===== config.mk =====
export PLATFORM = asap7
export DESIGN_NAME = lu_arbiter
export DESIGN_NICKNAME = d
export VERILOG_FILES = /design/src/rtl/lu_arbiter.sv
export SDC_FILE = /design/constraint.sdc
export NUM_CORES = 1
export LEC_CHECK = 0
export BUFFER_PORTS_ARGS = -buffer_cell BUFx4_ASAP7_75t_R
export CAP_MARGIN = 5
export CORE_MARGIN = 1
export CORE_UTILIZATION = 45
export CORNER = TC
export DETAILED_ROUTE_END_ITERATION = 16
export PLACE_DENSITY = 0.72
export SLEW_MARGIN = 20
export SYNTH_ARGS = -nofsm -noshare
export SYNTH_HDL_FRONTEND = slang
export SYNTH_SLANG_ARGS = --single-unit

===== constraint.sdc =====
# times in ps, capacitances in fF
create_clock -name clk -period 180 [get_ports clk]
set_clock_uncertainty 20 [all_clocks]
set_input_delay 36 -clock clk [delete_from_list [all_inputs] [get_ports clk]]
set_output_delay 36 -clock clk [all_outputs]
set_load 1 [all_outputs]

===== src/rtl/lu_arbiter.sv =====
// Round-robin arbiter/sequencer feeding one shared WIDTH-bit OR/NOR logic unit.
// Optional per-requester completion counters are enabled with LU_ARB_STATS_EN.
module lu_arbiter #(
    parameter int WIDTH = 4
) (
    input  logic             clk,
    input  logic             reset,
    input  logic             req0,
    input  logic [WIDTH-1:0] a0,
    input  logic [WIDTH-1:0] b0,
    input  logic             sel0,
    input  logic             req1,
    input  logic [WIDTH-1:0] a1,
    input  logic [WIDTH-1:0] b1,
    input  logic             sel1,
    output logic             gnt0,
    output logic             gnt1,
    output logic [WIDTH-1:0] y,
    output logic             valid,
    output logic             owner,
    output logic             busy
`ifdef LU_ARB_STATS_EN
    ,
    output logic [7:0]       cnt0,
    output logic [7:0]       cnt1
`endif
);

    typedef enum logic [1:0] {
        IDLE = 2'd0,
        EXEC = 2'd1,
        DONE = 2'd2
    } state_t;

    state_t           state_q;
    state_t           state_d;
    logic             last_q;
    logic             win_q;
    logic [WIDTH-1:0] a_r;
    logic [WIDTH-1:0] b_r;
    logic             sel_r;

    logic             pick;
    logic             cap_en;
    logic             exec_en;
    logic             done_en;
    logic [WIDTH-1:0] lu;

    // Handshake: a requester holds req and its operands stable until it sees its
    // one-cycle gnt; operands are captured on the edge that launches gnt, so any
    // req still high afterwards is treated as a fresh request once back in IDLE.
    always_comb begin
        state_d = state_q;
        pick    = 1'b0;
        cap_en  = 1'b0;
        exec_en = 1'b0;
        done_en = 1'b0;
        if (req0 && req1) begin
            pick = ~last_q;
        end else begin
            pick = req1;
        end
        case (state_q)
            IDLE: begin
                if (req0 || req1) begin
                    cap_en  = 1'b1;
                    state_d = EXEC;
                end
            end
            EXEC: begin
                exec_en = 1'b1;
                state_d = DONE;
            end
            DONE: begin
                done_en = 1'b1;
                state_d = IDLE;
            end
            default: state_d = IDLE;
        endcase
    end

    assign lu   = sel_r ? (a_r | b_r) : ~(a_r | b_r);
    assign busy = (state_q != IDLE);

    always_ff @(posedge clk) begin
        if (reset) begin
            state_q <= IDLE;
            last_q  <= 1'b1;
            win_q   <= 1'b0;
            a_r     <= '0;
            b_r     <= '0;
            sel_r   <= 1'b0;
            gnt0    <= 1'b0;
            gnt1    <= 1'b0;
            valid   <= 1'b0;
            y       <= '0;
            owner   <= 1'b0;
        end else begin
            state_q <= state_d;
            gnt0    <= cap_en & ~pick;
            gnt1    <= cap_en & pick;
            valid   <= exec_en;
            if (cap_en) begin
                win_q <= pick;
                a_r   <= pick ? a1 : a0;
                b_r   <= pick ? b1 : b0;
                sel_r <= pick ? sel1 : sel0;
            end
            if (exec_en) begin
                y     <= lu;
                owner <= win_q;
            end
            // Priority rotates only when an operation actually completes.
            if (done_en) begin
                last_q <= owner;
            end
        end
    end

`ifdef LU_ARB_STATS_EN
    always_ff @(posedge clk) begin
        if (reset) begin
            cnt0 <= 8'd0;
            cnt1 <= 8'd0;
        end else if (valid) begin
            if (!owner && cnt0 != 8'hff) begin
                cnt0 <= cnt0 + 8'd1;
            end
            if (owner && cnt1 != 8'hff) begin
                cnt1 <= cnt1 + 8'd1;
            end
        end
    end
`endif

endmodule


==> impl_metrics.toml, run 1 <==
[routing]
routed_wl_um = 250
drc = 0
via_count = 1079
routed_via_density = 5.591
drt_iter0_drc = 16
antenna_left = 0
drt_pass1_iterations = 2
post_drt_wl_per_cell_um = 1.295

[clock_network]
cts_tree = "built"
cts.clk_slew.worst_paths_ps = 34
cts-root-buf = "BUFx2"
clock_latency_ps = 46
cts_buffers = 3
cts_sinks = 21
htree_levels = 1
ctsLongestPathBuffers = 2

[power_and_ir_drop]
irDropWorstVdd_mv = 8.336
power.density_nw_per_um2 = 15940
leakage_nw = 19.02
total_power_mw = 0.3259

[flow_run]
drv_cap = 0

[setup_path]
crit_type = "reg2out"
startpoint_type = "flop"
crit_path_end_kind = "output pin"
reg2reg_setup_slack_ps = -27
r2r-end = "a_r[3]$_SDFFE_PP0P_"
r2r_start = "last_q$_SDFFE_PP1P_"
crit_fanout = 2
r2r_cells = 4
cp.arrival_ps = 153
worstPathRequired_ps = 124

[floorplanning]
num_io_pins = 31
dieArea_sq_um = 58.86
die_w_um = 7.672
initial_core_util = 0.4774
fp.coreArea_sq_um = 30.33
rows = 20
die_h_um = 7.672

[placed_design]
dp_hpwl_um = 198.4
io_buffers = 30
dp.cells = 178
gp_congestion = 0.4689

[sta]
slew_violations = 0
fin_ws_ps = -29.22
slew_headroom = 0.8285
rsz0062_at_grt = "true"
worst_slew_pin_slew_ps = 54.87
whs_ps = 10.79
finalHoldViolations = 0
min_period_over_period = 1.162
finalSetupViolCount = 27
timing.fmax_mhz = 4780
fin_crit_ps = 209.2

[cells_and_area]
fill_cells = 178
final_nets = 176
diodes = 0
drive_above_1_share = 0.5817
final-instance-count-excl-fill = 193
mostFrequentLayoutCells = "21 x DFFHQNx1, 21 x BUFx4, 18 x INVx1, 15 x AO21x1, 14 x OA211x2"
syn2layout_area_growth_pct = 41.19

[logic_synthesis]
ys_seq_area_frac = 0.4230
yosys_register_bits = 21
synth_nets = 131
yosys_warnings = 1
synth.distinct_cells = 20
synth.avg_cell_area_sq_um = 0.1328
netlist_area_sq_um = 14.48
synth_cells = 109

[global_routing]
grt_pass1_vias = 981
grt_pass1_wl_um = 424
grt_max_degree = 12
grt_usage = 0.05511
grt_overflow = 0

[run_status]
violations = "setup timing"
status = "finished with violations"

[worst_hold_path]
min-delay-start = "b0[1]"
holdPathEnd = "b_r[1]$_SDFFE_PP0P_"
hold_path.class = "in2reg"
worstHoldPathCells = 3
## synth_stat cells
library cell	n	area share
AND3x1	2	0.012
AND2x2	5	0.030
AO22x2	9	0.091
OA211x2	14	0.11
NOR2x1	1	0.0060
OA21x2	1	0.0070
BUFx6f	3	0.030
DFFHQNx1	21	0.42
XNOR2x2	4	0.044
AO21x1	15	0.091
INVx2	1	0.0040
BUFx2	1	0.0050
INVx3	1	0.0050
NAND2x2	1	0.010
BUFx3	2	0.012
NOR3x1	1	0.011
OAI21x1	3	0.024
INVx1	21	0.063
NAND2x1	1	0.0060
OR3x1	2	0.012
## where the power goes
group	internal, mW	switching (mW)	total (mW)
clock network	0.0227	0.0396	0.0623
registers	0.154	0.00700	0.161
logic	0.0637	0.0385	0.102
## how the worst max path moves through the flow
stage | from | end | slack (ps)
6_report | state_q[1]$_SDFFE_PP0P_ | busy | -29
5_1_grt | state_q[1]$_SDFFE_PP0P_ | busy | -36
4_1_cts | state_q[0]$_SDFFE_PP0P_ | busy | -30
3_5_place_dp | req0 | a_r[3]$_SDFFE_PP0P_ | -17
3_3_place_gp | req0 | a_r[3]$_SDFFE_PP0P_ | -16
2_1_floorplan | state_q[0]$_SDFFE_PP0P_ | sel_r$_SDFFE_PP0P_ | -7
## area by class of cell
type / instances / area, sq um / share of cell area
tap: 40 / 1.166 / 0.05706
timing repair buffer: 42 / 4.461 / 0.2183
multi-input combinational: 62 / 7.188 / 0.3516
clock buffer: 4 / 0.2916 / 0.01427
inverter: 23 / 1.123 / 0.05492
sequential: 21 / 6.124 / 0.2996
timing repair inverter: 1 / 0.08748 / 0.004280
## metrics by stage
step	area [sq um]	utilization	setup TNS, ps	worst slack, ps
floorplan	14.57	-	-98.28	-7.149
global placement	18.55	0.6115	-226.1	-16.37
detailed placement	18.55	0.6115	-245.1	-17.47
CTS	20.24	0.6673	-358.8	-29.78
global route	20.44	0.6740	-521.2	-35.52
finish	20.44	0.6740	-393.0	-29.22
## cell families after synthesis
group,after synthesis,share of synthesized area
flops,21,0.4230
compound gates,42,0.3253
simple gates,13,0.08761
xor+xnor,4,0.04431
buf+inv,29,0.1198
## timing repair
item	4_1_cts	5_1_grt
setup endpoints to repair	26	28
hold endpoints to repair	2	0
setup buffers	5	1
gates resized for setup	21	0
pin swaps	5	3
gates cloned	3	1
hold buffers	1	0
## layer usage
metal	vias to the layer above	wire, um	GRT usage
M4	13	28	0.02756
M1	460	-	-
M5	0	11	0.02814
M2	555	98	0.1141
M7	-	0	0
M6	0	0	0
M3	51	112	0.1024
## flip-flops by register name (all words and copies together) (netlist names)
signal / cells
b_r: 4
win_q: 1
sel_r: 1
gnt0: 1
y: 4
state_q: 2
owner: 1
valid: 1
gnt1: 1
a_r: 4
last_q: 1
## worst max-delay path, stage by stage (launching register included)
cell and delay (ps):
DFFHQNx1 66, NAND2x2 21, BUFx6f 19
No activity file was read; power rests on OpenSTA's default activity.
==> run 2: changes to the inputs <==
--- a/config.mk
+++ b/config.mk
@@ -12,6 +12,7 @@
 export CORNER = TC
 export DETAILED_ROUTE_END_ITERATION = 16
 export PLACE_DENSITY = 0.72
+export SETUP_SLACK_MARGIN = 30.0
 export SLEW_MARGIN = 20
 export SYNTH_ARGS = -nofsm -noshare
 export SYNTH_HDL_FRONTEND = slang
==> run 2 against run 1 <==
Effect of this change: the flow still finishes with violations (setup timing); non-clock buffer count is 4 higher; die area stayed put; highest routed layer unchanged; hold slack worse by 3.0 ps; setup slack worse by 1.7 ps; sequential share of layout area is 0.40 points lower; register-to-register slack worse by 2 ps; core utilization is 0.91 points higher; sequential cell count stayed put; combinational power is 4% higher.
==> impl_metrics.toml, run 2 (same netlist as run 1, synthesis figures left out) <==
[cells_and_area]
top_regs = "a_r x4, b_r x4, y x4"
syn2layout_area_growth_pct = 43.10
register_area_sq_um = 6.124
diodes = 0
mostFrequentLayoutCells = "21 x DFFHQNx1, 21 x BUFx4, 18 x INVx1, 15 x AO21x1, 14 x OA211x2"
drive_above_1_share = 0.6000
final_nets = 178
multi_input_area_sq_um = 7.203
fill_cells = 171
final_util = 0.6832

[sta]
fin_crit_ps = 210.9
finalHoldViolations = 0
slew_violations = 0
worst_slew_pin_slew_ps = 70.61
fin_ws_ps = -30.95
timing.fmax_mhz = 4741
rsz0062_at_grt = "true"
finalSetupViolCount = 27
min_period_over_period = 1.172
slew_headroom = 0.7793

[setup_path]
worstPathRequired_ps = 124
slowest_stage = "DFFHQNx1"
crit_type = "reg2out"
crit_fanout = 2
cp.arrival_ps = 155
startpoint_type = "flop"
crit_path_end_kind = "output pin"
crit_chain = "NAND2x2 > BUFx6f"
reg2reg_setup_slack_ps = -29
crit_path_max_incr_delay_ps = 67

[floorplanning]
dieArea_sq_um = 58.86
num_io_pins = 31
rows = 20
die_h_um = 7.672
die_w_um = 7.672
fp.coreArea_sq_um = 30.33
initial_core_util = 0.4774

[power_and_ir_drop]
irDropWorstVdd_mv = 9.288
leakage_nw = 19.46
power.density_nw_per_um2 = 15920

[clock_network]
clock_latency_ps = 48
cts_sinks = 21
cts-root-buf = "BUFx2"
cts_tree = "built"
htree_levels = 1
cts.clk_slew.worst_paths_ps = 37
cts_buffers = 3
ctsLongestPathBuffers = 2

[routing]
routed_via_density = 5.333
antenna_left = 0
post_drt_wl_per_cell_um = 1.256
via_count = 1040
drt_iter0_drc = 4
routed_wl_um = 245
drt_pass1_iterations = 3
drc = 0

[placed_design]
dp_hpwl_um = 194.2
gp_congestion = 0.4841
pre_cts_ws_ps = -17.94
io_buffers = 30

[global_routing]
grt_pass1_wl_um = 432
grt_overflow = 0
grt_usage = 0.05634
grt_max_degree = 12
grt_pass1_vias = 1052

[flow_run]
drv_cap = 0

[run_status]
status = "finished with violations"
violations = "setup timing"

[worst_hold_path]
hold_path.class = "in2reg"
==> run 2: changes by cell type in the layout (fill, tap and decap cells not counted), sizes merged <==
| cell | change |
|---|---|
| INV | -1 |
| BUF | +4 |
| OAI21 | -1 |
==> run 2: final timing paths <==
path / depth (start not counted) / to / startpoint
max reg2reg: 4 / a_r[2]$_SDFFE_PP0P_ / state_q[0]$_SDFFE_PP0P_
max: 2 / busy / state_q[0]$_SDFFE_PP0P_
min reg2reg: 1 / win_q$_SDFFE_PP0P_ / win_q$_SDFFE_PP0P_
min: 3 / b_r[1]$_SDFFE_PP0P_ / b0[1]
==> run 2: layer usage <==
metal / wire length [um] / GRT usage / vias to the layer above / part of all wire
M1: - / - / 462 / -
M4: 27 / 0.03392 / 8 / 0.11
M7: 0 / 0 / - / 0
M6: 0 / 0 / 0 / 0
M3: 113 / 0.1083 / 52 / 0.46
M2: 95 / 0.1122 / 518 / 0.39
M5: 8 / 0.02309 / 0 / 0.033
==> run 2: cell type report <==
| cell class | instances | area share |
|---|---|---|
| inverter | 23 | 0.05419 |
| sequential | 21 | 0.2956 |
| tap | 40 | 0.05630 |
| multi-input combinational | 61 | 0.3476 |
| clock buffer | 4 | 0.01407 |
| timing repair buffer | 46 | 0.2322 |
==> run 2: stage by stage <==
stage	setup TNS [ps]	instance area [sq um]	total power [mW]	hold WS [ps]	cells
finish	-429.6	20.72	0.3298	7.742	195
global route	-559.1	20.72	0.3388	7.722	195
CTS	-383.8	20.41	0.3270	9.464	192
detailed placement	-234.9	18.60	0.2549	35.21	178
global placement	-210.1	18.60	0.2542	33.69	178
floorplan	-98.28	14.57	0.2299	21.73	109
==> run 2: critical path: cells and delay by family (launching register included) <==
kind	cells	cell delay, ps
buffers and inverters	1	19
AND/OR/NAND/NOR	1	21
flip-flops	1	67
==> run 2: what timing repair did <==
action,4_1_cts,5_1_grt
setup buffers,7,3
hold endpoints to repair,2,0
pin swaps,4,0
gates cloned,2,0
hold buffers,1,0
gates resized for setup,16,2
endpoints found under the setup margin,30,30
==> run 2: power by group <==
part	internal, mW	leakage, nW	switching (mW)
Combinational	0.0671	14.5	0.0389
Sequential	0.154	4.71	0.00686
Clock	0.0227	0.273	0.0399
Total	0.244	19.5	0.0856
==> run 3: changes to the inputs <==
--- a/config.mk
+++ b/config.mk
@@ -7,12 +7,14 @@
 export LEC_CHECK = 0
 export BUFFER_PORTS_ARGS = -buffer_cell BUFx4_ASAP7_75t_R
 export CAP_MARGIN = 5
+export CORE_ASPECT_RATIO = 1.25
 export CORE_MARGIN = 1
 export CORE_UTILIZATION = 45
 export CORNER = TC
 export DETAILED_ROUTE_END_ITERATION = 16
 export PLACE_DENSITY = 0.72
 export SETUP_SLACK_MARGIN = 30.0
+export SKIP_LAST_GASP = 1
 export SLEW_MARGIN = 20
 export SYNTH_ARGS = -nofsm -noshare
 export SYNTH_HDL_FRONTEND = slang
==> run 3 against run 2 <==
Effect of this change: hold slack better by 2.2 ps; highest routed layer unchanged; combinational power hardly changed; clock power is 1% lower; maximum frequency is 0.89% higher; first-iteration DRC count is 25% higher; the run still ends with setup timing unresolved; sequential cell count stayed put; register-to-register slack hardly changed; non-clock buffer count is 1 lower; clock-buffer cell count stayed put; global-route usage is 0.17 points higher.
==> impl_metrics.toml, run 3 (same netlist as run 1, synthesis figures left out) <==
[power_and_ir_drop]
swShare = 0.2606
p_switching_mw = 0.08545
clkPwrFrac = 0.190
total_power_mw = 0.3279
power.density_nw_per_um2 = 15620
sequentialPowerShare = 0.492
pwr-share-comb = 0.318
internal_power_mw = 0.2424
leakage_nw = 19.63
irDropWorstVdd_mv = 10.37

[placed_design]
io_buffers = 30
dp_hpwl_um = 195.7
place_area_sq_um = 18.81
dp.cells = 185
gp_congestion = 0.4798

[floorplanning]
num_io_pins = 31
rows = 23
fp.coreArea_sq_um = 31.19
die_h_um = 8.341
die_w_um = 7.073
initial_core_util = 0.4642
dieArea_sq_um = 59.00

[sta]
finalSetupViolCount = 27
worst_slew_pin_slew_ps = 60.88
slew_violations = 0
tns_ps = -437.7
whs_ps = 9.906
min_period_over_period = 1.162
rsz0062_at_grt = "true"
slew_headroom = 0.8098
fin_ws_ps = -29.09
finalHoldViolations = 0
timing.fmax_mhz = 4783
fin_crit_ps = 209.1

[setup_path]
cp.arrival_ps = 153
crit_end = "busy"
crit_path_max_incr_delay_ps = 69
worstPathRequired_ps = 124
reg2reg_setup_slack_ps = -27
r2r-end = "a_r[2]$_SDFFE_PP0P_"
r2r_start = "last_q$_SDFFE_PP1P_"
startpoint_type = "flop"
crit_chain = "NAND2x2 > BUFx6f"
crit_path_end_kind = "output pin"
r2r_cells = 4
slowest_stage = "DFFHQNx1"
startpoint = "state_q[1]$_SDFFE_PP0P_"
crit_type = "reg2out"
crit_fanout = 2

[worst_hold_path]
min-delay-start = "a0[1]"
hold_path.class = "in2reg"

[global_routing]
grt_usage = 0.05808
grt_max_degree = 13
grt_pass1_vias = 1139
grt_pass1_wl_um = 453
grt_overflow = 0

[routing]
via_count = 1045
post_drt_wl_per_cell_um = 1.243
drc = 0
drt_iter0_drc = 5
routed_via_density = 5.173
drt_pass1_iterations = 2
antenna_left = 0
routed_wl_um = 251

[cells_and_area]
multi_input_area_sq_um = 7.319
final-instance-count-excl-fill = 202
register_area_sq_um = 6.124
drive_above_1_share = 0.5897
top_regs = "a_r x4, b_r x4, y x4"
final_area_sq_um = 21.00
syn2layout_area_growth_pct = 45.01
diodes = 0
fill_cells = 184
mostFrequentLayoutCells = "21 x DFFHQNx1, 21 x BUFx4, 19 x INVx1, 15 x AO21x1, 14 x OA211x2"
final_nets = 179

[clock_network]
htree_levels = 1
ctsLongestPathBuffers = 2
cts_tree = "built"
clock_latency_ps = 46
cts-root-buf = "BUFx2"
cts_buffers = 3
cts_sinks = 21
cts.clk_slew.worst_paths_ps = 34

[run_status]
violations = "setup timing"
status = "finished with violations"

[flow_run]
drv_cap = 0
## run 3: stage by stage
step                      worst slack, ps    util
after floorplan                    -7.149       -
after global placement             -17.41  0.6031
after detailed placement           -19.72  0.6031
after CTS                          -29.43  0.6611
after global routing               -33.91  0.6732
final                              -29.09  0.6732
## run 3: worst min path at each step
stage	end	slack, ps	depth (start not counted)
6_report	a_r[1]$_SDFFE_PP0P_	10	3
3_5_place_dp	win_q$_SDFFE_PP0P_	33	1
4_1_cts	a_r[3]$_SDFFE_PP0P_	10	3
5_1_grt	a_r[0]$_SDFFE_PP0P_	8	3
2_1_floorplan	last_q$_SDFFE_PP1P_	22	1
3_3_place_gp	win_q$_SDFFE_PP0P_	32	1
## run 3: area by class of cell
type | count | area share
Sequential cell | 21 | 0.2917
Multi-Input combinational cell | 62 | 0.3486
Inverter | 23 | 0.05278
Tap cell | 46 | 0.06389
Timing Repair Buffer | 45 | 0.2264
Clock buffer | 4 | 0.01389
Timing Repair inverter | 1 | 0.002778
## run 3: power groups by stage
stage	clock network [mW]	logic, mW	registers (mW)
after floorplan	0	0.0635	0.166
after global placement	0	0.0869	0.167
after detailed placement	0	0.0876	0.167
after CTS	0.0635	0.102	0.161
after global routing	0.0666	0.110	0.162
final	0.0621	0.104	0.161
## run 3: layer usage
layer / routed length (um) / global-route usage / up-vias / part of all wire
M7: 0 / 0 / - / 0
M6: 0 / 0 / 0 / 0
M5: 10 / 0.02531 / 0 / 0.040
M4: 20 / 0.02331 / 9 / 0.080
M3: 129 / 0.1280 / 44 / 0.51
M2: 90 / 0.1049 / 527 / 0.36
M1: - / - / 465 / -
## run 3: critical path, delay by kind of cell, from the launching register on
kind | cells | cell delay [ps]
and+or+nand+nor | 1 | 19
DFF | 1 | 69
buffers and inverters | 1 | 19
## run 3: what timing repair did
action                     CTS  global route
pin swaps                    3             2
hold buffers                 1             0
hold endpoints to repair     2             0
setup endpoints to repair   30            30
setup buffers                5             2
gates resized for setup     16             5
cloned                       4             1
